Note: the PDK is modified. The flow below ran on ASAP7 with modified .lib files, in which the cells' delays, pin capacitances and power were randomly rescaled. The results are therefore not those of the original ASAP7. The other PDK files (.lef, .gds, wire RC) are unchanged.

$ cat src/rtl/regfile_sequencer.sv
// Multicycle register-transfer initiator (MOVI/MOV/ADD/AND) driving an 8x16 register file.
// Optional {V,N,Z} flag logic is built only when REGSEQ_FLAGS_EN is defined.
module regfile_sequencer #(
  parameter int DW   = 16,
  parameter int IMMW = 8
) (
  input  logic            clk,
  input  logic            reset,
  input  logic            s,
  input  logic [1:0]      op,
  input  logic [2:0]      rd,
  input  logic [2:0]      rn,
  input  logic [2:0]      rm,
  input  logic [IMMW-1:0] imm,
  input  logic [DW-1:0]   rf_rdata,
  output logic [2:0]      readnum,
  output logic [2:0]      writenum,
  output logic            write,
  output logic [DW-1:0]   data_in,
  output logic            w,
  output logic [2:0]      flags,
  output logic [1:0]      dbg_state
);

  // Handshake: the op is accepted on a rising edge where w=1 and s=1.
  // w stays 0 until the write has been committed by the file.
  localparam logic [1:0] OP_MOVI = 2'b00;
  localparam logic [1:0] OP_MOV  = 2'b01;
  localparam logic [1:0] OP_ADD  = 2'b10;
  localparam logic [1:0] OP_AND  = 2'b11;

  typedef enum logic [1:0] {
    ST_WAIT   = 2'b00,
    ST_READ_N = 2'b01,
    ST_READ_M = 2'b10,
    ST_WRITE  = 2'b11
  } state_t;

  state_t r_state;
  state_t w_next;

  logic [1:0]    r_op;
  logic [2:0]    r_rd;
  logic [2:0]    r_rn;
  logic [2:0]    r_rm;
  logic [DW-1:0] r_a;
  logic [DW-1:0] r_c;
  logic [2:0]    r_readnum_hold;
  logic [2:0]    r_wn_hold;
  logic [DW-1:0] r_din_hold;

  logic [DW-1:0] w_imm_sx;
  logic [DW-1:0] w_sum;
  logic [DW-1:0] w_result;

  assign w_imm_sx  = {{(DW-IMMW){imm[IMMW-1]}}, imm};
  assign w_sum     = r_a + rf_rdata;
  assign dbg_state = r_state;

  always_comb begin
    w_result = rf_rdata;
    case (r_op)
      OP_MOV:  w_result = rf_rdata;
      OP_ADD:  w_result = w_sum;
      OP_AND:  w_result = r_a & rf_rdata;
      default: w_result = rf_rdata;
    endcase
  end

  // State register
  always_ff @(posedge clk or posedge reset) begin
    if (reset) begin
      r_state <= ST_WAIT;
    end else begin
      r_state <= w_next;
    end
  end

  // Next-state logic
  always_comb begin
    w_next = r_state;
    case (r_state)
      ST_WAIT: begin
        if (s) begin
          case (op)
            OP_MOVI: w_next = ST_WRITE;
            OP_MOV:  w_next = ST_READ_M;
            default: w_next = ST_READ_N;
          endcase
        end
      end
      ST_READ_N: w_next = ST_READ_M;
      ST_READ_M: w_next = ST_WRITE;
      ST_WRITE:  w_next = ST_WAIT;
      default:   w_next = ST_WAIT;
    endcase
  end

  // Moore outputs; the hold registers carry the last driven value outside the active state.
  always_comb begin
    write    = 1'b0;
    w        = 1'b0;
    readnum  = r_readnum_hold;
    writenum = r_wn_hold;
    data_in  = r_din_hold;
    case (r_state)
      ST_WAIT:   w = 1'b1;
      ST_READ_N: readnum = r_rn;
      ST_READ_M: readnum = r_rm;
      ST_WRITE: begin
        write    = 1'b1;
        writenum = r_rd;
        data_in  = r_c;
      end
      default: w = 1'b1;
    endcase
  end

  // Operand latches and datapath; MOVI loads C directly at acceptance.
  always_ff @(posedge clk or posedge reset) begin
    if (reset) begin
      r_op           <= '0;
      r_rd           <= '0;
      r_rn           <= '0;
      r_rm           <= '0;
      r_a            <= '0;
      r_c            <= '0;
      r_readnum_hold <= '0;
      r_wn_hold      <= '0;
      r_din_hold     <= '0;
    end else begin
      case (r_state)
        ST_WAIT: begin
          if (s) begin
            r_op <= op;
            r_rd <= rd;
            r_rn <= rn;
            r_rm <= rm;
            if (op == OP_MOVI) begin
              r_c <= w_imm_sx;
            end
          end
        end
        ST_READ_N: begin
          r_a            <= rf_rdata;
          r_readnum_hold <= r_rn;
        end
        ST_READ_M: begin
          r_c            <= w_result;
          r_readnum_hold <= r_rm;
        end
        ST_WRITE: begin
          r_wn_hold  <= r_rd;
          r_din_hold <= r_c;
        end
        default: ;
      endcase
    end
  end

`ifdef REGSEQ_FLAGS_EN
  logic       r_v_pend;
  logic [2:0] r_flags;
  logic       w_add_ovf;

  // Overflow: both addends share a sign that the wrapped sum does not.
  assign w_add_ovf = (r_a[DW-1] == rf_rdata[DW-1]) && (w_sum[DW-1] != r_a[DW-1]);

  always_ff @(posedge clk or posedge reset) begin
    if (reset) begin
      r_v_pend <= 1'b0;
      r_flags  <= 3'b000;
    end else begin
      if (r_state == ST_READ_M) begin
        r_v_pend <= (r_op == OP_ADD) && w_add_ovf;
      end
      if ((r_state == ST_WRITE) && r_op[1]) begin
        r_flags <= {r_v_pend, r_c[DW-1], (r_c == '0)};
      end
    end
  end

  assign flags = r_flags;
`else
  assign flags = 3'b000;
`endif

endmodule

$ cat config.mk
export PLATFORM = asap7
export DESIGN_NAME = regfile_sequencer
export DESIGN_NICKNAME = d
export VERILOG_FILES = /design/src/rtl/regfile_sequencer.sv
export SDC_FILE = /design/constraint.sdc
export NUM_CORES = 1
export LEC_CHECK = 0
export BC_NLDM_LIB_FILES = /design/modified/asap7sc7p5t_AO_RVT_FF_nldm_211120.lib /design/modified/asap7sc7p5t_INVBUF_RVT_FF_nldm_220122.lib /design/modified/asap7sc7p5t_OA_RVT_FF_nldm_211120.lib /design/modified/asap7sc7p5t_SIMPLE_RVT_FF_nldm_211120.lib /design/modified/asap7sc7p5t_SEQ_RVT_FF_nldm_220123.lib
export BUFFER_PORTS_ARGS = -buffer_cell BUFx2_ASAP7_75t_R
export CAP_MARGIN = 25
export CORE_MARGIN = 0.75
export CORE_UTILIZATION = 53
export CORNER = BC
export DETAILED_ROUTE_END_ITERATION = 10
export GPL_ROUTABILITY_DRIVEN = 0
export PLACE_DENSITY = 0.79
export SLEW_MARGIN = 20
export SYNTH_ARGS = -nofsm -noshare
export SYNTH_HDL_FRONTEND = slang
export SYNTH_SLANG_ARGS = --single-unit
$ cat constraint.sdc
# times in ps, capacitances in fF
create_clock -name clk -period 240 [get_ports clk]
set_clock_uncertainty 5 [all_clocks]
set_input_delay 0 -clock clk [delete_from_list [all_inputs] [get_ports clk]]
set_output_delay 0 -clock clk [all_outputs]
set_load 1 [all_outputs]
$ cat asap7_excerpts/config.mk
# Excerpt of asap7/config.mk
# A value set with ?= is a default, which the design's own settings replace.
export DONT_USE_CELLS          = *x1p*_ASAP7* *xp*_ASAP7*
export DONT_USE_CELLS          += SDF* ICG*
export IO_PLACER_H             ?= M4
export IO_PLACER_V             ?= M5
export MIN_ROUTING_LAYER       ?= M2
export MIN_CLK_ROUTING_LAYER   ?= M4
export MAX_ROUTING_LAYER       ?= M7
$ cat asap7_excerpts/tech.lef
# Excerpt of asap7/lef/asap7_tech_1x_201209.lef
LAYER M1
  TYPE ROUTING ;
  DIRECTION VERTICAL ;
  PITCH 0.036 ;
  WIDTH 0.018 ;
END M1
LAYER M2
  TYPE ROUTING ;
  DIRECTION HORIZONTAL ;
  WIDTH 0.018 ;
  PITCH 0.045 0.036 ;
END M2
LAYER M3
  TYPE ROUTING ;
  DIRECTION VERTICAL ;
  PITCH 0.036 ;
  WIDTH 0.018 ;
END M3
LAYER M4
  TYPE ROUTING ;
  DIRECTION HORIZONTAL ;
  PITCH 0.048 ;
  WIDTH 0.024 ;
END M4
LAYER M5
  TYPE ROUTING ;
  DIRECTION VERTICAL ;
  PITCH 0.048 ;
  WIDTH 0.024 ;
END M5
LAYER M6
  TYPE ROUTING ;
  DIRECTION HORIZONTAL ;
  PITCH 0.064 ;
  WIDTH 0.032 ;
END M6
LAYER M7
  TYPE ROUTING ;
  DIRECTION VERTICAL ;
  PITCH 0.064 ;
  WIDTH 0.032 ;
  TYPE ROUTING ;
  DIRECTION VERTICAL ;
END M7
# Excerpt of asap7/lef/asap7sc7p5t_28_R_1x_220121a.lef
SITE asap7sc7p5t
  CLASS CORE ;
  SIZE 0.054 BY 0.270 ;
END asap7sc7p5t
$ cat asap7_excerpts/setRC.tcl
# Excerpt of asap7/setRC.tcl
# Resistance in kohm and capacitance in fF, per um of wire. Final timing uses extracted values instead.
set_layer_rc -layer M2 -resistance 4.62311E-02 -capacitance 1.84542E-01
set_layer_rc -layer M3 -resistance 3.63251E-02 -capacitance 1.53955E-01
set_layer_rc -layer M4 -resistance 2.03083E-02 -capacitance 1.89434E-01
set_layer_rc -layer M5 -resistance 1.93005E-02 -capacitance 1.71593E-01
set_layer_rc -layer M6 -resistance 1.18619E-02 -capacitance 1.76146E-01
set_layer_rc -layer M7 -resistance 1.25311E-02 -capacitance 1.47030E-01
set_wire_rc -signal -resistance 3.23151E-02 -capacitance 1.73323E-01
set_wire_rc -clock -resistance 5.13971E-02 -capacitance 1.44549E-01
$ cat asap7_excerpts/modified/cells.lib
/* Modified .lib (not the original ASAP7 values) */
/* Excerpt of the modified library that the flow read. Cells: for some kinds of gate, the type with
   the most total area after synthesis (run 1). Some cells of the worst setup path after synthesis
   (run 1) are included. Some of that path's arcs have their delay table, with only the index points
   near the path's slews and loads. Of an arc's conditions, only those that set its delay on the
   path are kept. The other tables are samples, cut to their first index points. Units and nominal
   conditions, the same in each file, are given once. Everything else is left out. */
/* /design/modified/asap7sc7p5t_AO_RVT_FF_nldm_211120.lib (modified) */
library (asap7sc7p5t_AO_RVT_FF_nldm_211120) {
  delay_model : table_lookup;
  capacitive_load_unit (1,ff);
  leakage_power_unit : "1pW";
  time_unit : "1ps";
  voltage_unit : "1V";
  nom_voltage : 0.77;
  lu_table_template (delay_template_7x7_x1) {
    variable_1 : input_net_transition;
    variable_2 : total_output_net_capacitance;
  }
  power_lut_template (power_template_7x7_x1) {
    variable_1 : input_transition_time;
    variable_2 : total_output_net_capacitance;
  }
  cell (AO21x1_ASAP7_75t_R) {
    area : 0.08748;
    leakage_power () {
      value : 125.483;
    }
    pin (Y) {
      direction : output;
      function : "(A1 * A2) + (B)";
      max_capacitance : 46.08;
      internal_power () {
        related_pin : "B";
        when : "(!A1 * !A2)";
        rise_power (power_template_7x7_x1) {
          index_1 ("5, 10");
          index_2 ("0.72, 1.44, 2.88");
          values ( \
            "0.145739, 0.152595, 0.158541", \
            "0.138741, 0.144383, 0.150537" \
          );
        }
      }
    }
    pin (A1) {
      direction : input;
      capacitance : 0.601408;
    }
    pin (A2) {
      direction : input;
      capacitance : 0.615148;
    }
    pin (B) {
      direction : input;
      capacitance : 0.615429;
    }
  }
  cell (AO221x1_ASAP7_75t_R) {
    area : 0.1458;
    pin (Y) {
      direction : output;
      function : "(A1 * A2) + (B1 * B2) + (C)";
      max_capacitance : 46.08;
      timing () {
        related_pin : "A2";
        timing_sense : positive_unate;
        timing_type : combinational;
        when : "(A1 * !B1 * !B2 * !C)";
        cell_rise (delay_template_7x7_x1) {
          index_1 ("5, 10, 20, 40");
          index_2 ("0.72, 1.44");
          values ( \
            "20.9203, 23.6416", \
            "21.9354, 24.6521", \
            "23.9906, 26.6982", \
            "27.4993, 30.2542" \
          );
        }
      }
    }
    pin (A1) {
      direction : input;
      capacitance : 0.508666;
    }
    pin (A2) {
      direction : input;
      capacitance : 0.475506;
    }
    pin (B1) {
      direction : input;
      capacitance : 0.553322;
    }
    pin (B2) {
      direction : input;
      capacitance : 0.521458;
    }
    pin (C) {
      direction : input;
      capacitance : 0.51838;
    }
  }
}
/* /design/modified/asap7sc7p5t_INVBUF_RVT_FF_nldm_220122.lib (modified) */
library (asap7sc7p5t_INVBUF_RVT_FF_nldm_211120) {
  lu_table_template (delay_template_7x7_x1) {
    variable_1 : input_net_transition;
    variable_2 : total_output_net_capacitance;
  }
  cell (BUFx2_ASAP7_75t_R) {
    area : 0.0729;
    leakage_power () {
      value : 149.603;
    }
    pin (Y) {
      direction : output;
      function : "A";
      max_capacitance : 92.16;
      timing () {
        related_pin : "A";
        timing_sense : positive_unate;
        timing_type : combinational;
        cell_rise (delay_template_7x7_x1) {
          index_1 ("5, 10, 20");
          index_2 ("1.44, 2.88");
          values ( \
            "9.62475, 11.3593", \
            "10.7812, 12.5114", \
            "12.8308, 14.5502" \
          );
        }
      }
    }
    pin (A) {
      direction : input;
      capacitance : 0.796318;
    }
  }
  cell (INVx1_ASAP7_75t_R) {
    area : 0.04374;
    leakage_power () {
      value : 39.1394;
    }
    pin (Y) {
      direction : output;
      function : "!A";
      max_capacitance : 46.08;
    }
    pin (A) {
      direction : input;
      capacitance : 0.635856;
    }
  }
  cell (INVx2_ASAP7_75t_R) {
    area : 0.05832;
    pin (Y) {
      direction : output;
      function : "!A";
      max_capacitance : 92.16;
      timing () {
        related_pin : "A";
        timing_sense : negative_unate;
        timing_type : combinational;
        cell_fall (delay_template_7x7_x1) {
          index_1 ("40, 80, 160");
          index_2 ("1.44, 2.88, 5.76");
          values ( \
            "6.61479, 9.47085, 13.7823", \
            "8.1729, 11.9619, 17.6921", \
            "9.8181, 14.8368, 22.5058" \
          );
        }
      }
    }
    pin (A) {
      direction : input;
      capacitance : 1.22802;
    }
  }
}
/* /design/modified/asap7sc7p5t_OA_RVT_FF_nldm_211120.lib (modified) */
library (asap7sc7p5t_OA_RVT_FF_nldm_211120) {
  lu_table_template (delay_template_7x7_x1) {
    variable_1 : input_net_transition;
    variable_2 : total_output_net_capacitance;
  }
  power_lut_template (power_template_7x7_x1) {
    variable_1 : input_transition_time;
    variable_2 : total_output_net_capacitance;
  }
  cell (OA21x2_ASAP7_75t_R) {
    area : 0.10206;
    leakage_power () {
      value : 123.129;
    }
    pin (Y) {
      direction : output;
      function : "(A1 * B) + (A2 * B)";
      max_capacitance : 92.16;
      timing () {
        related_pin : "B";
        timing_sense : positive_unate;
        timing_type : combinational;
        when : "(A1 * !A2)";
        cell_rise (delay_template_7x7_x1) {
          index_1 ("5, 10, 20, 40");
          index_2 ("1.44, 2.88, 5.76");
          values ( \
            "11.03, 12.7646, 15.7421", \
            "11.6543, 13.3878, 16.3656", \
            "12.8735, 14.6046, 17.5847", \
            "14.7648, 16.5411, 19.5656" \
          );
        }
      }
      internal_power () {
        related_pin : "B";
        when : "(!A1 * A2)";
        rise_power (power_template_7x7_x1) {
          index_1 ("5, 10, 20");
          index_2 ("1.44, 2.88, 5.76");
          values ( \
            "0.192357, 0.201259, 0.211179", \
            "0.18713, 0.195441, 0.205888", \
            "0.182917, 0.188864, 0.192528" \
          );
        }
      }
    }
    pin (A1) {
      direction : input;
      capacitance : 0.723478;
    }
    pin (A2) {
      direction : input;
      capacitance : 0.758733;
    }
    pin (B) {
      direction : input;
      capacitance : 0.744496;
    }
  }
}
/* /design/modified/asap7sc7p5t_SIMPLE_RVT_FF_nldm_211120.lib (modified) */
library (asap7sc7p5t_SIMPLE_RVT_FF_nldm_250407) {
  lu_table_template (delay_template_7x7) {
    variable_1 : input_net_transition;
    variable_2 : total_output_net_capacitance;
  }
  cell (AND2x2_ASAP7_75t_R) {
    area : 0.08748;
    cell_leakage_power : 121.548;
    leakage_power () {
      value : 121.548;
    }
    pin (Y) {
      direction : output;
      function : "(A * B)";
      max_capacitance : 92.16;
      timing () {
        related_pin : "A";
        timing_sense : positive_unate;
        timing_type : combinational;
        cell_rise (delay_template_7x7) {
          index_1 ("5, 10");
          index_2 ("1.44, 2.88");
          values ( \
            "11.4346, 13.3926", \
            "12.1979, 14.154" \
          );
        }
      }
    }
    pin (A) {
      direction : input;
      capacitance : 0.735185;
    }
    pin (B) {
      direction : input;
      capacitance : 0.750114;
    }
  }
  cell (MAJx2_ASAP7_75t_R) {
    area : 0.13122;
    cell_leakage_power : 209.165;
    leakage_power () {
      value : 209.165;
    }
    pin (Y) {
      direction : output;
      function : "(A * B) + (A * C) + (B * C)";
      max_capacitance : 92.16;
      timing () {
        related_pin : "C";
        timing_sense : positive_unate;
        timing_type : combinational;
        when : "(!A * B)";
        cell_fall (delay_template_7x7) {
          index_1 ("5, 10, 20");
          index_2 ("1.44, 2.88, 5.76");
          values ( \
            "19.8683, 22.4643, 26.7444", \
            "21.2494, 23.843, 28.1289", \
            "23.7406, 26.3287, 30.617" \
          );
        }
      }
    }
    pin (A) {
      direction : input;
      capacitance : 0.825111;
    }
    pin (B) {
      direction : input;
      capacitance : 1.56337;
    }
    pin (C) {
      direction : input;
      capacitance : 1.34632;
    }
  }
  cell (NAND2x1_ASAP7_75t_R) {
    area : 0.08748;
    cell_leakage_power : 120.488;
    leakage_power () {
      value : 120.488;
    }
    pin (Y) {
      direction : output;
      function : "(!A) + (!B)";
      max_capacitance : 46.08;
      timing () {
        related_pin : "B";
        timing_sense : negative_unate;
        timing_type : combinational;
        cell_fall (delay_template_7x7) {
          index_1 ("10, 20, 40");
          index_2 ("1.44, 2.88");
          values ( \
            "7.08123, 9.73843", \
            "8.76363, 12.1649", \
            "10.8046, 15.3036" \
          );
        }
      }
    }
    pin (A) {
      direction : input;
      capacitance : 1.44583;
    }
    pin (B) {
      direction : input;
      capacitance : 1.44794;
    }
  }
  cell (NOR2x1_ASAP7_75t_R) {
    area : 0.08748;
    cell_leakage_power : 69.2681;
    leakage_power () {
      value : 69.2681;
    }
    pin (Y) {
      direction : output;
      function : "(!A * !B)";
      max_capacitance : 46.08;
      timing () {
        related_pin : "A";
        timing_sense : negative_unate;
        timing_type : combinational;
        cell_rise (delay_template_7x7) {
          index_1 ("5, 10, 20");
          index_2 ("0.72, 1.44");
          values ( \
            "6.38392, 8.16131", \
            "7.53061, 9.36473", \
            "9.00791, 11.1947" \
          );
        }
      }
    }
    pin (A) {
      direction : input;
      capacitance : 1.01318;
    }
    pin (B) {
      direction : input;
      capacitance : 1.0269;
    }
  }
  cell (OR3x1_ASAP7_75t_R) {
    area : 0.08748;
    cell_leakage_power : 107.754;
    leakage_power () {
      value : 107.754;
    }
    pin (Y) {
      direction : output;
      function : "(A) + (B) + (C)";
      max_capacitance : 46.08;
      timing () {
        related_pin : "A";
        timing_sense : positive_unate;
        timing_type : combinational;
        cell_rise (delay_template_7x7) {
          index_1 ("5, 10, 20");
          index_2 ("0.72, 1.44");
          values ( \
            "7.68886, 9.2909", \
            "8.77199, 10.3761", \
            "10.2515, 11.8786" \
          );
        }
      }
    }
    pin (A) {
      direction : input;
      capacitance : 0.843267;
    }
    pin (B) {
      direction : input;
      capacitance : 0.791011;
    }
    pin (C) {
      direction : input;
      capacitance : 0.833686;
    }
  }
  cell (TIEHIx1_ASAP7_75t_R) {
    area : 0.04374;
    cell_leakage_power : 1.13295;
    leakage_power () {
      value : 1.13295;
    }
    pin (H) {
      direction : output;
      function : "1";
    }
  }
  cell (XNOR2x2_ASAP7_75t_R) {
    area : 0.16038;
    cell_leakage_power : 267.051;
    leakage_power () {
      value : 267.051;
    }
    pin (Y) {
      direction : output;
      function : "(A * B) + (!A * !B)";
      max_capacitance : 92.16;
      timing () {
        related_pin : "B";
        timing_sense : negative_unate;
        timing_type : combinational;
        when : "!A";
        cell_fall (delay_template_7x7) {
          index_1 ("20, 40");
          index_2 ("1.44, 2.88");
          values ( \
            "26.0102, 28.4456", \
            "28.4945, 30.9076" \
          );
        }
      }
    }
    pin (A) {
      direction : input;
      capacitance : 1.32033;
    }
    pin (B) {
      direction : input;
      capacitance : 1.23749;
    }
  }
}
/* /design/modified/asap7sc7p5t_SEQ_RVT_FF_nldm_220123.lib (modified) */
library (asap7sc7p5t_SEQ_RVT_FF_nldm_220123) {
  lu_table_template (delay_template_7x7) {
    variable_1 : input_net_transition;
    variable_2 : total_output_net_capacitance;
  }
  power_lut_template (passive_power_template_7x1) {
    variable_1 : input_transition_time;
  }
  cell (DFFASRHQNx1_ASAP7_75t_R) {
    area : 0.37908;
    leakage_power () {
      value : 224.992;
    }
    pin (QN) {
      direction : output;
      function : "IQN";
      max_capacitance : 46.08;
      timing () {
        related_pin : "CLK";
        timing_sense : non_unate;
        timing_type : rising_edge;
        cell_fall (delay_template_7x7) {
          index_1 ("5, 10, 20");
          index_2 ("1.44, 2.88");
          values ( \
            "30.3305, 35.0675", \
            "31.4834, 36.2209", \
            "33.5804, 38.3243" \
          );
        }
      }
    }
    pin (CLK) {
      direction : input;
      capacitance : 0.62894;
      internal_power () {
        when : "(!D * !RESETN * !SETN * !QN)";
        rise_power (passive_power_template_7x1) {
          index_1 ("5, 10, 20");
          values ( \
            "0.36126, 0.356033, 0.35097" \
          );
        }
      }
    }
    pin (D) {
      direction : input;
      capacitance : 0.779286;
    }
    pin (RESETN) {
      direction : input;
      capacitance : 1.00364;
    }
    pin (SETN) {
      direction : input;
      capacitance : 1.45558;
    }
    ff (IQN,IQNN) {
      clear : "!SETN";
      clocked_on : "CLK";
      next_state : "!D";
      preset : "!RESETN";
    }
  }
}
(results with the modified .lib)
; Word level (Yosys, flattened, before mapping)
; Index checks and enable logic that the tools add are counted.
[classes]
addsub = 1
bitwise_logic = 1
eq_ne = 8
n_mux = 12
reduce_logical = 5
[ops]
columns = operator, n
row1 = $pmux W16 S2, 2
row2 = $mux W16, 3
row3 = $add A16 B16 Y16, 1
row4 = $and A16 B16 Y16, 1
row5 = $eq A2 B2 Y1 const B, 4
row6 = $pmux W2 S4, 1
row7 = $pmux W3 S2, 1
row8 = $eq A2 B1 Y1 const B, 2
row9 = $logic_not A2 Y1, 2
row10 = $ne A2 B2 Y1 const B, 2
row11 = $pmux W2 S2, 1
row12 = $mux W3, 1
row13 = $reduce_and A3 Y1, 1
row14 = $mux W1, 2
row15 = $mux W2, 1
row16 = $reduce_and A2 Y1, 1
row17 = $reduce_bool A2 Y1, 1
[totals]
ff_bits = 67
output_inout_bits = 29
wordCells = 37

; Logic depth before layout (Yosys ltp)
; Gate-level depths: netlist (run 1).
[logic_depth]
word_depth = 4
depth_mapped = 11
depth_no_buf = 11

; Least setup slack after synthesis (run 1)
; OpenSTA, ideal clock, no wires.
[synth_path]
path_type = reg-to-reg
from = register r_a[0]
to = register r_c[6]
setup_ps = 10.9
setup_slack_ps = 0.9
t_required_ps = 224.1
arrival_ps = 223.2
stages_incl_launch_ff = 12
path_cell_list = DFFASRHQNx1 -> INVx1 -> NAND2x1 -> FAx1 -> INVx2 -> MAJx2 -> MAJx2 -> OAI21x1 -> XNOR2x2 -> OAI22x1 -> AO221x1 -> OA21x2
[synth_between]
elab_chain_len = 3
[synth_rtl]
columns = element, line_no
row1 = from (decl), 46  ; logic [DW-1:0] r_a;
row2 = from (signal assigned), 145  ; r_a <= rf_rdata;
row3 = $add A16 B16 Y16, 57  ; assign w_sum = r_a + rf_rdata;
row4 = $pmux W16 S2, 62  ; case (r_op)
row5 = $pmux W16 S2, 132  ; case (r_state)
row6 = to (signal assigned), 140  ; r_c <= w_imm_sx;
row7 = to (signal assigned), 149  ; r_c <= w_result;
row8 = to (decl), 47  ; logic [DW-1:0] r_c;
; Every way passes these cells.
; A chain may end at the register's enable or synchronous reset.

; Worst setup path after layout (run 1)
; Ends and elaborated chain as after synthesis.

; Use of the excerpt's cells after synthesis (run 1)
[synth_cell_usage]
columns = lib_cell, n, total_area_um2
row1 = DFFASRHQNx1, 67, 25.398
row2 = OA21x2, 48, 4.899
row3 = AO21x1, 50, 4.374
row4 = NAND2x1, 37, 3.237
row5 = AND2x2, 33, 2.887
row6 = XNOR2x2, 17, 2.726
row7 = INVx1, 44, 1.925
row8 = BUFx2, 24, 1.750
row9 = AO221x1, 10, 1.458
row10 = MAJx2, 9, 1.181
row11 = NOR2x1, 11, 0.962
row12 = OR3x1, 7, 0.612
row13 = INVx2, 3, 0.175
row14 = TIEHIx1, 1, 0.044
row15 = types not in the excerpt (23), 93, 11.037
row16 = all cells, 454, 62.665

; Cell delays on the worst setup path before layout (run 1)
; OpenSTA, ideal clock, no wires.
[synth_launch]
path_type = reg-to-reg
launch_clock_arrival_ps = 0.0
[synth_arcs]
columns = lib_cell, arc, edge_in_out, input_transition_ps, load_fF, arc_delay_ps
row1 = DFFASRHQNx1, CLK to QN, rise to fall, 0.0, 2.18, 31.6
row2 = INVx1, A to Y, fall to rise, 17.3, 3.93, 13.4
row3 = NAND2x1, B to Y, rise to fall, 19.9, 2.06, 10.2
row4 = FAx1, CI to CON, fall to rise, 13.4, 3.36, 30.6
row5 = INVx2, A to Y, rise to fall, 56.7, 1.96, 8.4
row6 = MAJx2, C to Y, fall to fall, 11.3, 1.35, 21.4
row7 = MAJx2, C to Y, fall to fall, 9.0, 3.59, 24.6
row8 = OAI21x1, A1 to Y, fall to rise, 14.6, 6.41, 17.1
row9 = XNOR2x2, B to Y, rise to fall, 29.1, 1.56, 27.3
row10 = OAI22x1, A2 to Y, fall to rise, 8.5, 0.47, 5.3
row11 = AO221x1, A2 to Y, rise to rise, 10.9, 0.74, 22.2
row12 = OA21x2, B to Y, rise to rise, 10.5, 0.78, 10.9
[synth_capture]
arrival_ps = 223.2
t_required_ps = 224.1
setup_slack_ps = 0.9

(results with the modified .lib)
==> summary by stage, run 1 <==
Die
The region available for standard cell placement spans 117 um2. The number of core rows is 40. The floorplan step set the die width to 12.4 um. The effective utilization at floorplan is 53.5%. The die is 12.4 um tall. The number of top-level pins is 67.

The die outline area is 153 um2.

Clock network
The H-tree generated during clock tree synthesis spans 3 levels. The clock-pin transition on the worst setup and hold timing paths is 15 ps. The maximum buffer depth of the clock tree is 2. The cell at the root of the clock tree is BUFx4_ASAP7_75t_R. TritonCTS built the clock tree.

The number of buffers added by the clock tree synthesis step is 9. The later pin in the worst-skew pair is clocked with a latency of 37 ps. The clock drives 67 sinks.

Final layout
The area overhead of the layout relative to synthesis is 33.0%. The area of all placed cells without fillers is 83.4 um2. The top cell types in the final layout, fill and taps aside, are 195 x BUFx2_ASAP7_75t_R, 67 x DFFASRHQNx1_ASAP7_75t_R, 67 x TIEHIx1_ASAP7_75t_R. The fraction of final layout cells with drive strength greater than 1 is 50.6%. The library cell used most frequently in the layout, excluding fill and tap cells, is BUFx2_ASAP7_75t_R. For this run, the post-layout net count is 757. 0 antenna diodes ended up in the layout.

Yosys
The sequential share of the synthesized area is 40.5%. The cell count after synthesis came out at 454. The cell area after technology mapping is 62.7 um2. The synthesis-stage register bit count is 67.

Dividing the synthesized area by the synthesized cell count gives 0.138 um2. The number of library cell types mapped by synthesis is 37. For this run, the number of Yosys warnings is 1.

Power
The highest ir drop seen on vdd is 0.0193 V. The fraction of power consumed by the clock network is 9.5%. The analysis attributes to cell leakage a power of 63.4 nW.

Internal power comes to 2.13 mW. The combinational group share of total power is 61.9%. Dividing total power by cell area gives a power density of 42900 nW/um2.

The total net switching power is 1.44 mW. Net switching is 40.3% of the power. Sequential cells account for 28.5% of the total power.

Global routing
Across every metal layer, demand over resource in global routing totals 11.7%. The number of global-route vias before repair came to 4932. The sum of overflow across all layers after global routing is 0.

The first global-routing pass estimated 2310 um of wire. Entering global routing, the biggest net connects 44 pins.

Placed design
Before CTS, the worst setup slack after placement is 2.93 ps. Input and output buffers added on the ports amount to 63. The estimated wirelength of the detail-placed design is 935 um. The cell area after placement is 71.9 um2.

Timing
The worst path uses 98.7% of the clock period. The total count of hold-check failures in the final report is 2. Setup total negative slack on the finished layout was measured at 0 ps. Setup violations remaining at the end of the flow were counted as 0.

The worst-margin pin slew is 149 ps. The worst path meets setup with 3.19 ps of slack. The clock period could shrink to 237 ps. The worst slew slack as a fraction of its limit is 53.5%. The final hold slack is -1.06 ps. The total count of max-transition violations in the final report is 0. Derived from the worst setup path, the maximum achievable clock frequency is 4.22 GHz.

Setup path
The start-to-end type of the worst setup path is flip-flop to flip-flop. The worst path arrival time is 258 ps. The endpoint required time on the critical path is 261 ps. Of all nets on the critical path, the largest fanout is 6. The category of the worst setup path launch point is a flip-flop. The kind of end point of the critical path is a flip-flop.

Routing
The total number of vias is 5392. The M2 wire length is 500 um. The routed wirelength normalized by instance count is 1.78 um. Detailed routing placed a total of 153 um of wire on M4. Wire segments on M3 add up to 717 um in the final route. The detailed-router iteration count before antenna repair is 3. The wire length reported by the detailed router is 1430 um. Once detail routing completed, the nets flagged for antenna violations numbered 0. For this run, design rule violations remaining after detail routing come to 0. The top routing layer in use is M5. The DRC marker count from the first detailed-route iteration is 115.

After detailed routing, the number of vias per cell comes to 6.72.

Outcome
The final reports fail on negative hold slack. The flow ran to the end, but the final reports show violations.

Min path
The worst min-delay path category is input pin to async pin.

Job
The tool flagged a number of max-cap violations equal to 0.
## final timing paths
check | from | to | slack (ps) | cells past startpoint
worst max register to register | r_a[0]$_DFFE_PP0P_ | r_c[6]$_DFFE_PP0P_ | 3 | 11
worst max-delay path | r_a[0]$_DFFE_PP0P_ | r_c[6]$_DFFE_PP0P_ | 3 | 11
worst min register to register | r_din_hold[12]$_DFF_PP0_ | r_din_hold[12]$_DFF_PP0_ | 26 | 1
worst min-delay path | reset | r_din_hold[0]$_DFF_PP0_ | -1 | 4
min in group clk | imm[6] | r_c[6]$_DFFE_PP0P_ | 2 | 5
max in group asynchronous | reset | r_a[8]$_DFFE_PP0P_ | 163 | 5
## Yosys cell counts
library cell | n | area (um2)
DFFASRHQNx1_ASAP7_75t_R | 67 | 25.4
AO21x1_ASAP7_75t_R | 50 | 4.37
OA21x2_ASAP7_75t_R | 48 | 4.90
INVx1_ASAP7_75t_R | 44 | 1.92
NAND2x1_ASAP7_75t_R | 37 | 3.24
AND2x2_ASAP7_75t_R | 33 | 2.89
BUFx2_ASAP7_75t_R | 24 | 1.75
AOI21x1_ASAP7_75t_R | 22 | 2.57
XNOR2x2_ASAP7_75t_R | 17 | 2.73
OA211x2_ASAP7_75t_R | 15 | 1.75
NOR2x1_ASAP7_75t_R | 11 | 0.962
AO221x1_ASAP7_75t_R | 10 | 1.46
MAJx2_ASAP7_75t_R | 9 | 1.18
OAI21x1_ASAP7_75t_R | 8 | 0.933
AND3x1_ASAP7_75t_R | 7 | 0.612
AND4x1_ASAP7_75t_R | 7 | 0.714
OR3x1_ASAP7_75t_R | 7 | 0.612
AO32x1_ASAP7_75t_R | 6 | 0.700
OR2x2_ASAP7_75t_R | 6 | 0.525
INVx2_ASAP7_75t_R | 3 | 0.175
AOI22x1_ASAP7_75t_R | 2 | 0.292
OR4x1_ASAP7_75t_R | 2 | 0.204
OR5x1_ASAP7_75t_R | 2 | 0.233
XNOR2x1_ASAP7_75t_R | 2 | 0.350
XOR2x1_ASAP7_75t_R | 2 | 0.350
XOR2x2_ASAP7_75t_R | 2 | 0.321
AO21x2_ASAP7_75t_R | 1 | 0.102
AO31x2_ASAP7_75t_R | 1 | 0.233
AOI221x1_ASAP7_75t_R | 1 | 0.204
FAx1_ASAP7_75t_R | 1 | 0.204
INVx6_ASAP7_75t_R | 1 | 0.117
OA222x2_ASAP7_75t_R | 1 | 0.175
OA22x2_ASAP7_75t_R | 1 | 0.146
OAI22x1_ASAP7_75t_R | 1 | 0.146
OR2x4_ASAP7_75t_R | 1 | 0.117
TIEHIx1_ASAP7_75t_R | 1 | 0.0437
TIELOx1_ASAP7_75t_R | 1 | 0.0437
## logic make-up after synthesis
kind of cell	count (synthesis)	synth area share (%)
other	2	0.140
buffers and inverters	72	6.33
adder cells (fa/ha/maj)	10	2.21
AND/OR/NAND/NOR	113	16.1
flip-flops	67	40.5
XOR/XNOR	23	5.98
AO/OA/AOI/OAI	167	28.7
## power by group through the flow
stage / Combinational [mW] / Sequential [mW] / Clock (mW)
2_1_floorplan: 1.68 / 1.00 / 0
3_3_place_gp: 1.95 / 1.02 / 0
3_5_place_dp: 1.98 / 1.03 / 0
4_1_cts: 2.18 / 1.02 / 0.339
5_1_grt: 2.30 / 1.03 / 0.356
6_report: 2.21 / 1.02 / 0.341
## sequential cells by signal, summed over array words and instances, names as in the netlist
name / cells
r_a: 16
r_c: 16
r_din_hold: 16
r_rd: 3
r_readnum_hold: 3
r_rm: 3
r_rn: 3
r_wn_hold: 3
dbg_state: 2
r_op: 2
## cell type report
| type | instances | area, um2 |
|---|---|---|
| clock buffer | 10 | 1.15 |
| clock inverter | 5 | 0.408 |
| fill | 572 | 33.9 |
| inverter | 48 | 2.25 |
| multi-input combinational | 313 | 33.3 |
| sequential | 67 | 25.4 |
| tap | 80 | 2.33 |
| tie | 70 | 3.06 |
| timing repair buffer | 209 | 15.5 |
## through the flow
stage	utilization (%)	power, mW	std cells
finish	71.1	3.58	802
global route	71.1	3.69	802
CTS	70.8	3.53	799
detailed placement	61.3	3.01	652
global placement	61.3	2.98	652
floorplan	-	2.68	522
## layer usage
layer / GRT usage [%] / vias to the layer above
M1: - / 2012
M2: 27.3 / 2914
M3: 23.8 / 399
M4: 2.11 / 67
M5: 3.98 / 0
M6: 0 / 0
M7: 0 / -
## worst max-delay path, stage by stage (launching register included)
cell                     delay, ps
DFFASRHQNx1_ASAP7_75t_R         38
INVx2_ASAP7_75t_R               10
NAND2x2_ASAP7_75t_R              7
FAx1_ASAP7_75t_R                26
INVx2_ASAP7_75t_R                8
MAJx2_ASAP7_75t_R               21
MAJx2_ASAP7_75t_R               24
OAI21x1_ASAP7_75t_R             17
XNOR2x2_ASAP7_75t_R             28
OAI22x1_ASAP7_75t_R              6
AO221x1_ASAP7_75t_R             22
OA21x2_ASAP7_75t_R              11
## what timing repair did
action | CTS | global route
endpoints found under the setup margin | 0 | 5
hold buffers | 132 | 0
hold endpoints to repair | 87 | 0
resized for setup | 0 | 2
setup buffers | 0 | 3
Note: power is estimated with default switching activity, not from simulation.
==> run 2: changes to the inputs <==
PLACE_DENSITY = 0.82   (was 0.79)
(results with the modified .lib)
==> run 2 against run 1 <==
Effect of this change: the run now ends clean; non-clock buffer count is the same; global-route usage is 0.30 points lower; via count fell by 0.24%.
==> summary by stage, run 2 (synthesized netlist as in run 1, its figures left out) <==
Clock network
The clock-pin transition on the worst setup and hold timing paths came to 15 ps (about the same). The H-tree level count came to 3 (unchanged). The maximum buffer depth of the clock tree came to 2 (unchanged). The number of sinks on the clock net is 67 (unchanged). The TritonCTS clock tree is done (unchanged). The clock latency reported for the late side of the worst-skew pair was 38 ps (was 37 ps).

The cell at the root of the clock tree is BUFx4_ASAP7_75t_R (unchanged). The number of buffers added by the clock tree synthesis step is 9 (unchanged).

Die
The chip height was 12.4 um (unchanged). The area inside the core boundary is 117 um2 (unchanged). The die boundary width is 12.4 um (unchanged). The number of top-level pins came to 67 (unchanged).

The die outline area is 153 um2 (unchanged). The number of core rows was 40 (unchanged). The effective utilization at floorplan is 53.5% (unchanged).

Routing
The detailed-router iteration count before antenna repair was 4 (was 3). The wire length reported by the detailed router was 1400 um (was 1430 um). The number of remaining DRC errors is 0 (unchanged). The M3 wirelength from detailed routing is 706 um (was 717 um). The routed wirelength normalized by instance count was 1.74 um (was 1.78 um). The number of antenna-violating nets in the routed design was 0 (unchanged).

The length of routed M4 wiring is 177 um (was 153 um). The DRC marker count from the first detailed-route iteration is 114 (was 115). The M2 wire length was 466 um (was 500 um).

The total number of vias is 5379 (was 5392). The average vias per placed instance is 6.70 (was 6.72).

Placed design
The estimated wirelength of the detail-placed design is 917 um (was 935 um). The number of instances in the placed design is 651 (was 652). The number of buffer cells added on primary ports is 63 (unchanged).

Setup path
The biggest fanout along the worst timing path is 6 (unchanged). The worst reg-to-reg setup slack is 3 ps (about the same). The worst path arrival time is 258 ps (about the same).

The category of the worst setup path launch point is a flip-flop (unchanged). The endpoint required time on the critical path is 262 ps (was 261 ps). The start-to-end type of the worst setup path is flip-flop to flip-flop (unchanged). The kind of end point of the critical path is a flip-flop (unchanged).

Global routing
The number of global-route vias before repair came to 4924 (was 4932). The wire length of the first global-routing pass is 2270 um (was 2310 um). The sum of overflow across all layers after global routing was 0 (unchanged).

The global-route usage over all layers was 11.4% (was 11.7%). The pin count of the biggest net entering global routing is 43 (was 44).

Power
The fraction of power consumed by the clock network is 9.2% (was 9.5%). The highest ir drop seen on vdd was 0.0181 V (was 0.0193 V). The areal power density over the cells is 42600 nW/um2 (was 42900 nW/um2). The total net switching power is 1.45 mW (was 1.44 mW). The static leakage is 63.0 nW (was 63.4 nW).

The combinational group share of total power is 62.2% (was 61.9%). The net switching fraction of the power is 40.7% (was 40.3%). The post-route total power was 3.56 mW (was 3.58 mW). The internal portion of total power is 2.11 mW (was 2.13 mW). The share of power burned in registers is 28.6% (was 28.5%).

Final layout
The most frequent standard cell in the layout excluding fill and tap cells is BUFx2_ASAP7_75t_R (unchanged). Largest registers: r_a x16, r_c x16, r_din_hold x16 (unchanged). The area overhead of the layout relative to synthesis is 33.2% (was 33.0%).

The count of non-filler cells in the finished layout came to 803 (was 802). The fraction of final layout cells with drive strength greater than 1 is 50.5% (was 50.6%). Most frequent cells in the layout: 196 x BUFx2_ASAP7_75t_R, 67 x DFFASRHQNx1_ASAP7_75t_R, 67 x TIEHIx1_ASAP7_75t_R (was 195 x BUFx2_ASAP7_75t_R, 67 x DFFASRHQNx1_ASAP7_75t_R, 67 x TIEHIx1_ASAP7_75t_R). The core occupancy in the finished layout is 71.2% (was 71.1%). The final antenna diode count is 0 (unchanged). The number of nets in the finished design is 757 (unchanged). The number of fill cells in the layout is 531 (was 572).

Timing
The total count of max-transition violations in the final report was 0 (unchanged). The maximum clock frequency is 4.23 GHz (was 4.22 GHz). The worst-margin pin slew came to 132 ps (was 149 ps).

The worst slew slack as a fraction of its limit is 58.6% (was 53.5%). The share of the clock period used by the worst path is 98.6% (was 98.7%). The total count of hold-check failures in the final report is 0 (was 2). The shortest period the worst path allows is 237 ps (about the same).

The final number of setup-violating endpoints came to 0 (unchanged).

Job
The number of max-capacitance violations reported is 0 (unchanged).

Outcome
Run status: complete, no violations (was finished, violations left).

Min path
The worst min-delay path category is input pin to async pin (unchanged).
-- run 2: cell count changes in the layout (fill, tap and decap cells not counted) --
cell / change
BUFx12_ASAP7_75t_R: -1
BUFx2_ASAP7_75t_R: +1
BUFx3_ASAP7_75t_R: -1
CKINVDCx6p67_ASAP7_75t_R: +1
INVx2_ASAP7_75t_R: +1
INVx4_ASAP7_75t_R: -1
INVx5_ASAP7_75t_R: +1
NAND2x1_ASAP7_75t_R: +1
NAND2x2_ASAP7_75t_R: -1
-- run 2: final timing paths --
check	cells past startpoint	startpoint	end
worst min register to register	1	r_din_hold[1]$_DFF_PP0_	r_din_hold[1]$_DFF_PP0_
worst min-delay path	4	reset	r_din_hold[0]$_DFF_PP0_
worst max register to register	11	r_a[0]$_DFFE_PP0P_	r_c[8]$_DFFE_PP0P_
worst max-delay path	11	r_a[0]$_DFFE_PP0P_	r_c[8]$_DFFE_PP0P_
min in group clk	5	rf_rdata[7]	r_a[7]$_DFFE_PP0P_
max in group asynchronous	5	reset	r_a[5]$_DFFE_PP0P_
-- run 2: final cells by class --
| type | instances | area (um2) | share of cell area, % |
|---|---|---|---|
| clock buffer | 9 | 0.919 | 1.10 |
| clock inverter | 7 | 0.846 | 1.01 |
| inverter | 48 | 2.23 | 2.67 |
| multi-input combinational | 313 | 33.2 | 39.8 |
| sequential | 67 | 25.4 | 30.4 |
| tap | 80 | 2.33 | 2.79 |
| tie | 70 | 3.06 | 3.67 |
| timing repair buffer | 209 | 15.5 | 18.5 |
-- run 2: power groups by stage --
| stage | combinational, mW | clock [mW] | sequential [mW] |
|---|---|---|---|
| floorplan | 1.68 | 0 | 1.00 |
| global route | 2.29 | 0.344 | 1.03 |
| finish | 2.21 | 0.329 | 1.02 |
| CTS | 2.17 | 0.330 | 1.01 |
| global placement | 1.95 | 0 | 1.02 |
| detailed placement | 1.97 | 0 | 1.03 |
-- run 2: critical path, stage by stage (launching register included) --
cell and delay [ps]:
DFFASRHQNx1_ASAP7_75t_R 33, INVx1_ASAP7_75t_R 9, NAND2x1_ASAP7_75t_R 13, FAx1_ASAP7_75t_R 22, INVx2_ASAP7_75t_R 10, MAJx2_ASAP7_75t_R 18
MAJx2_ASAP7_75t_R 22, OAI21x1_ASAP7_75t_R 14, AO21x1_ASAP7_75t_R 23, AO221x1_ASAP7_75t_R 23, OR5x1_ASAP7_75t_R 22, NAND2x1_ASAP7_75t_R 9
-- run 2: repair_timing --
item	4_1_cts	5_1_grt
setup buffers	0	3
hold buffers	132	1
resized for setup	0	0
hold endpoints to repair	86	1
endpoints found under the setup margin	0	5
-- run 2: routing by layer --
layer  GRT usage (%)  share of wire (%)
M2              26.7                 33
M3              23.2                 51
M4              2.58                 13
M5              3.24                3.2
M6                 0                  0
M7                 0                  0
-- run 2: stage by stage --
stage | setup TNS (ps) | hold slack (ps) | instance area, um2 | setup WS [ps]
after floorplan | 0 | -2.28 | 65.6 | 0.889
after global placement | 0 | 6.21 | 71.8 | 8.14
after detailed placement | 0 | 6.33 | 71.8 | 5.14
after CTS | 0 | 0.462 | 83.1 | 2.17
after global routing | -4.69 | 0.375 | 83.5 | -2.52
final | 0 | 0.495 | 83.5 | 3.44
==> run 3: changes to the inputs <==
ABC_AREA = 1   (was default)
PLACE_DENSITY = 0.9   (was 0.82)
(results with the modified .lib)
==> run 3 against run 2 <==
Effect of this change: maximum frequency grew 11%; largest cell class unchanged; die area grew 8.6%; non-clock buffer count shrank 22; critical endpoint is now readnum[2]; sequential share of layout area shrank 1.8 points; routed wire length grew 15%; clock power grew 11%; sequential cell count is the same.
==> summary by stage, run 3 <==
Yosys
The total number of yosys warnings came to 1 (unchanged). The share of async-settable or async-resettable flops after synthesis is 100% (unchanged). The sequential share of the synthesized area came to 36.9% (was 40.5%). The synthesis-stage register bit count came to 67 (unchanged). The cell count after synthesis is 551 (was 454). Top cells by instance count after synthesis: 100 x INVx1_ASAP7_75t_R, 67 x DFFASRHQNx1_ASAP7_75t_R, 62 x OAI21x1_ASAP7_75t_R (was 67 x DFFASRHQNx1_ASAP7_75t_R, 50 x AO21x1_ASAP7_75t_R, 48 x OA21x2_ASAP7_75t_R). The cell area after technology mapping is 68.8 um2 (was 62.7 um2).

The most common flop cell mapped by yosys is DFFASRHQNx1_ASAP7_75t_R (unchanged). Top post-synthesis cells by area: DFFASRHQNx1_ASAP7_75t_R 37%, OAI21x1_ASAP7_75t_R 11%, NOR2x1_ASAP7_75t_R 7.1% (was DFFASRHQNx1_ASAP7_75t_R 41%, OA21x2_ASAP7_75t_R 7.8%, AO21x1_ASAP7_75t_R 7.0%). The most numerous cell in the Yosys netlist is INVx1_ASAP7_75t_R (was DFFASRHQNx1_ASAP7_75t_R). The share of the synthesized area in the top cell type came to 36.9% (was 40.5%).

The number of library cell types mapped by synthesis was 37 (unchanged). The top cell type by total area after synthesis is DFFASRHQNx1_ASAP7_75t_R (unchanged). The mean instance size in the synthesized netlist is 0.125 um2 (was 0.138 um2).

Clock network
The maximum buffer depth of the clock tree was 2 (unchanged). The number of sinks on the clock net is 67 (unchanged). The clock latency reported for the late side of the worst-skew pair came to 39 ps (was 38 ps). The TritonCTS clock tree is done (unchanged). The cell at the root of the clock tree is BUFx4_ASAP7_75t_R (unchanged). The clock-pin transition on the worst setup and hold timing paths was 17 ps (was 15 ps). The post-CTS repair timing setup buffer count came to 0 (unchanged). The H-tree level count is 3 (unchanged). The number of buffers added by the clock tree synthesis step was 9 (unchanged).

The post-cts sizing count is 0 (unchanged).

Outcome
Run status: complete, no violations (unchanged).

Setup path
The category of the worst setup path launch point was a flip-flop (unchanged). The worst reg-to-reg setup slack was 40 ps (was 3 ps). The logic depth of the worst register-to-register path is 9 (was 11).

The start-to-end type of the worst setup path is flip-flop to output port (was flip-flop to flip-flop). The kind of end point of the critical path is an output port (was flip-flop). The endpoint required time on the critical path is 235 ps (was 262 ps). The worst path arrival time is 208 ps (was 258 ps). The biggest fanout along the worst timing path is 16 (was 6).

Final layout
The area of all placed cells without fillers is 88.8 um2 (was 83.5 um2). The number of nets in the finished design is 835 (was 757). The most frequent standard cell in the layout excluding fill and tap cells is BUFx2_ASAP7_75t_R (unchanged).

The fraction of final layout cells with drive strength greater than 1 is 36.6% (was 50.5%). The final antenna diode count is 0 (unchanged). Most frequent cells in the layout: 179 x BUFx2_ASAP7_75t_R, 100 x INVx1_ASAP7_75t_R, 67 x DFFASRHQNx1_ASAP7_75t_R, 67 x TIEHIx1_ASAP7_75t_R, 62 x OAI21x1_ASAP7_75t_R (was 196 x BUFx2_ASAP7_75t_R, 67 x DFFASRHQNx1_ASAP7_75t_R, 67 x TIEHIx1_ASAP7_75t_R). The number of fill cells in the layout is 574 (was 531). Largest registers: r_a x16, r_c x16, r_din_hold x16 (unchanged). The total area of sequential cells is 25.4 um2 (unchanged). The area overhead of the layout relative to synthesis is 29.0% (was 33.2%). The area of combinational cells with multiple inputs is 37.1 um2 (was 33.2 um2).

Routing
The DRC marker count from the first detailed-route iteration came to 97 (was 114). The detailed-router iteration count before antenna repair is 5 (was 4). The length of routed M4 wiring is 183 um (was 177 um). The top routing layer in use is M7. The number of antenna-violating nets in the routed design came to 0 (unchanged).

The routed wirelength normalized by instance count is 1.82 um (was 1.74 um). The total number of vias was 5851 (was 5379). The M3 wirelength from detailed routing is 818 um (was 706 um).

The number of remaining DRC errors is 0 (unchanged). The average vias per placed instance is 6.63 (was 6.70). The M2 wire length is 519 um (was 466 um). The wire length reported by the detailed router is 1610 um (was 1400 um).

Die
The number of top-level pins is 67 (unchanged). The number of core rows was 41 (was 40). The chip height came to 12.9 um (was 12.4 um). The die outline area is 166 um2 (was 153 um2). The effective utilization at floorplan is 54.8% (was 53.5%). The die boundary width is 12.9 um (was 12.4 um). The area inside the core boundary is 126 um2 (was 117 um2).

Power
The highest ir drop seen on vdd was 0.0126 V (was 0.0181 V). The areal power density over the cells is 40200 nW/um2 (was 42600 nW/um2). The static leakage is 63.8 nW (was 63.0 nW).

Timing
The worst slew slack as a fraction of its limit came to 68.5% (was 58.6%). The final hold slack came to 0.822 ps (was 0.495 ps). The total count of hold-check failures in the final report was 0 (unchanged). The final number of setup-violating endpoints is 0 (unchanged). The final setup slack of the worst path is 27.0 ps (was 3.44 ps).

The post-route setup TNS was 0 ps (unchanged). The maximum clock frequency was 4.69 GHz (was 4.23 GHz). The worst-margin pin slew is 101 ps (was 132 ps). Setup repair after global routing left no endpoint under its margin. The share of the clock period used by the worst path came to 88.7% (was 98.6%).

The shortest period the worst path allows is 213 ps (was 237 ps). The total count of max-transition violations in the final report is 0 (unchanged).

Global routing
The sum of overflow across all layers after global routing is 0 (unchanged). The global-route usage over all layers was 12.4% (was 11.4%). The number of global-route vias before repair is 5519 (was 4924). The pin count of the biggest net entering global routing is 40 (was 43). The wire length of the first global-routing pass is 2610 um (was 2270 um).

Min path
The worst min-delay path category is input pin to flip-flop (was input pin to async pin). The number of instances on the worst hold path is 5.

Job
The number of max-capacitance violations reported is 0 (unchanged).

Placed design
The number of buffer cells added on primary ports was 63 (unchanged). The cell area after placement is 78.2 um2 (was 71.8 um2). The estimated wirelength of the detail-placed design came to 1050 um (was 917 um). The pre-CTS setup slack is 56.3 ps (was 5.14 ps).
==> run 3: cell count changes in the layout (fill, tap and decap cells not counted), moves of 14 or more <==
cell	change
AND3x1_ASAP7_75t_R	+23
NAND2x1_ASAP7_75t_R	+14
BUFx2_ASAP7_75t_R	-17
OA21x2_ASAP7_75t_R	-18
AND2x2_ASAP7_75t_R	-16
INVx1_ASAP7_75t_R	+57
NOR2x1_ASAP7_75t_R	+45
OAI21x1_ASAP7_75t_R	+54
==> run 3: final timing paths <==
| path | start | to |
|---|---|---|
| worst max-delay path | dbg_state[1]$_DFFE_PP0P_ | readnum[2] |
| worst min-delay path | rf_rdata[2] | r_a[2]$_DFFE_PP0P_ |
| worst max register to register | dbg_state[0]$_DFFE_PP0P_ | r_c[2]$_DFFE_PP0P_ |
| worst min register to register | r_wn_hold[1]$_DFF_PP0_ | r_wn_hold[1]$_DFF_PP0_ |
| max in group asynchronous | reset | r_a[12]$_DFFE_PP0P_ |
| min in group asynchronous | reset | r_din_hold[3]$_DFF_PP0_ |
==> run 3: worst max-delay path, cell delays in order (launching register included) <==
cell                     delay [ps]
DFFASRHQNx1_ASAP7_75t_R          43
BUFx3_ASAP7_75t_R                21
NOR2x1_ASAP7_75t_R               14
INVx1_ASAP7_75t_R                36
AND3x1_ASAP7_75t_R               21
AO221x1_ASAP7_75t_R              21
BUFx2_ASAP7_75t_R                13
==> run 3: final cells by class <==
type	instances	share of cell area [%]
tie cells	70	3.45
repair buffers	187	15.9
well taps	82	2.69
clock buffers	10	1.30
multi-input cells	357	41.8
inverters	104	5.22
flip-flops and latches	67	28.6
clock inverters	6	1.08
==> run 3: through the flow <==
stage / power (mW) / utilization [%] / std cells
4_1_cts: 3.53 / 70.7 / 883
3_5_place_dp: 3.02 / 62.3 / 751
2_1_floorplan: 2.69 / - / 619
3_3_place_gp: 2.98 / 61.9 / 750
6_report: 3.57 / 70.7 / 883
5_1_grt: 3.68 / 70.7 / 883
==> run 3: routing by layer <==
metal  vias up  track usage, %
M1        2172               -
M2        3079            27.2
M3         500            26.1
M4          96            2.44
M5           2            5.02
M6           2               0
M7           -           0.210
==> run 3: timing repair <==
action | CTS | global route
endpoints found under the setup margin | 0 | 0
hold buffers | 116 | 0
endpoints found under the hold margin | 78 | 0
==> run 3: where the power goes <==
group          internal [mW]  switching [mW]  total (mW)
logic                  0.956            1.25        2.21
clock network          0.160           0.205       0.365
registers              0.793           0.207        1.00
total                   1.91            1.66        3.57
==> run 3: cell families after synthesis <==
group           Yosys count  synth area share (%)
compound gates          166                  26.4
xor+xnor                 16                  3.79
fa+ha+maj                 1                 0.297
buf+inv                 125                  9.09
flops                    67                  36.9
other cells               2                 0.127
simple gates            174                  23.4
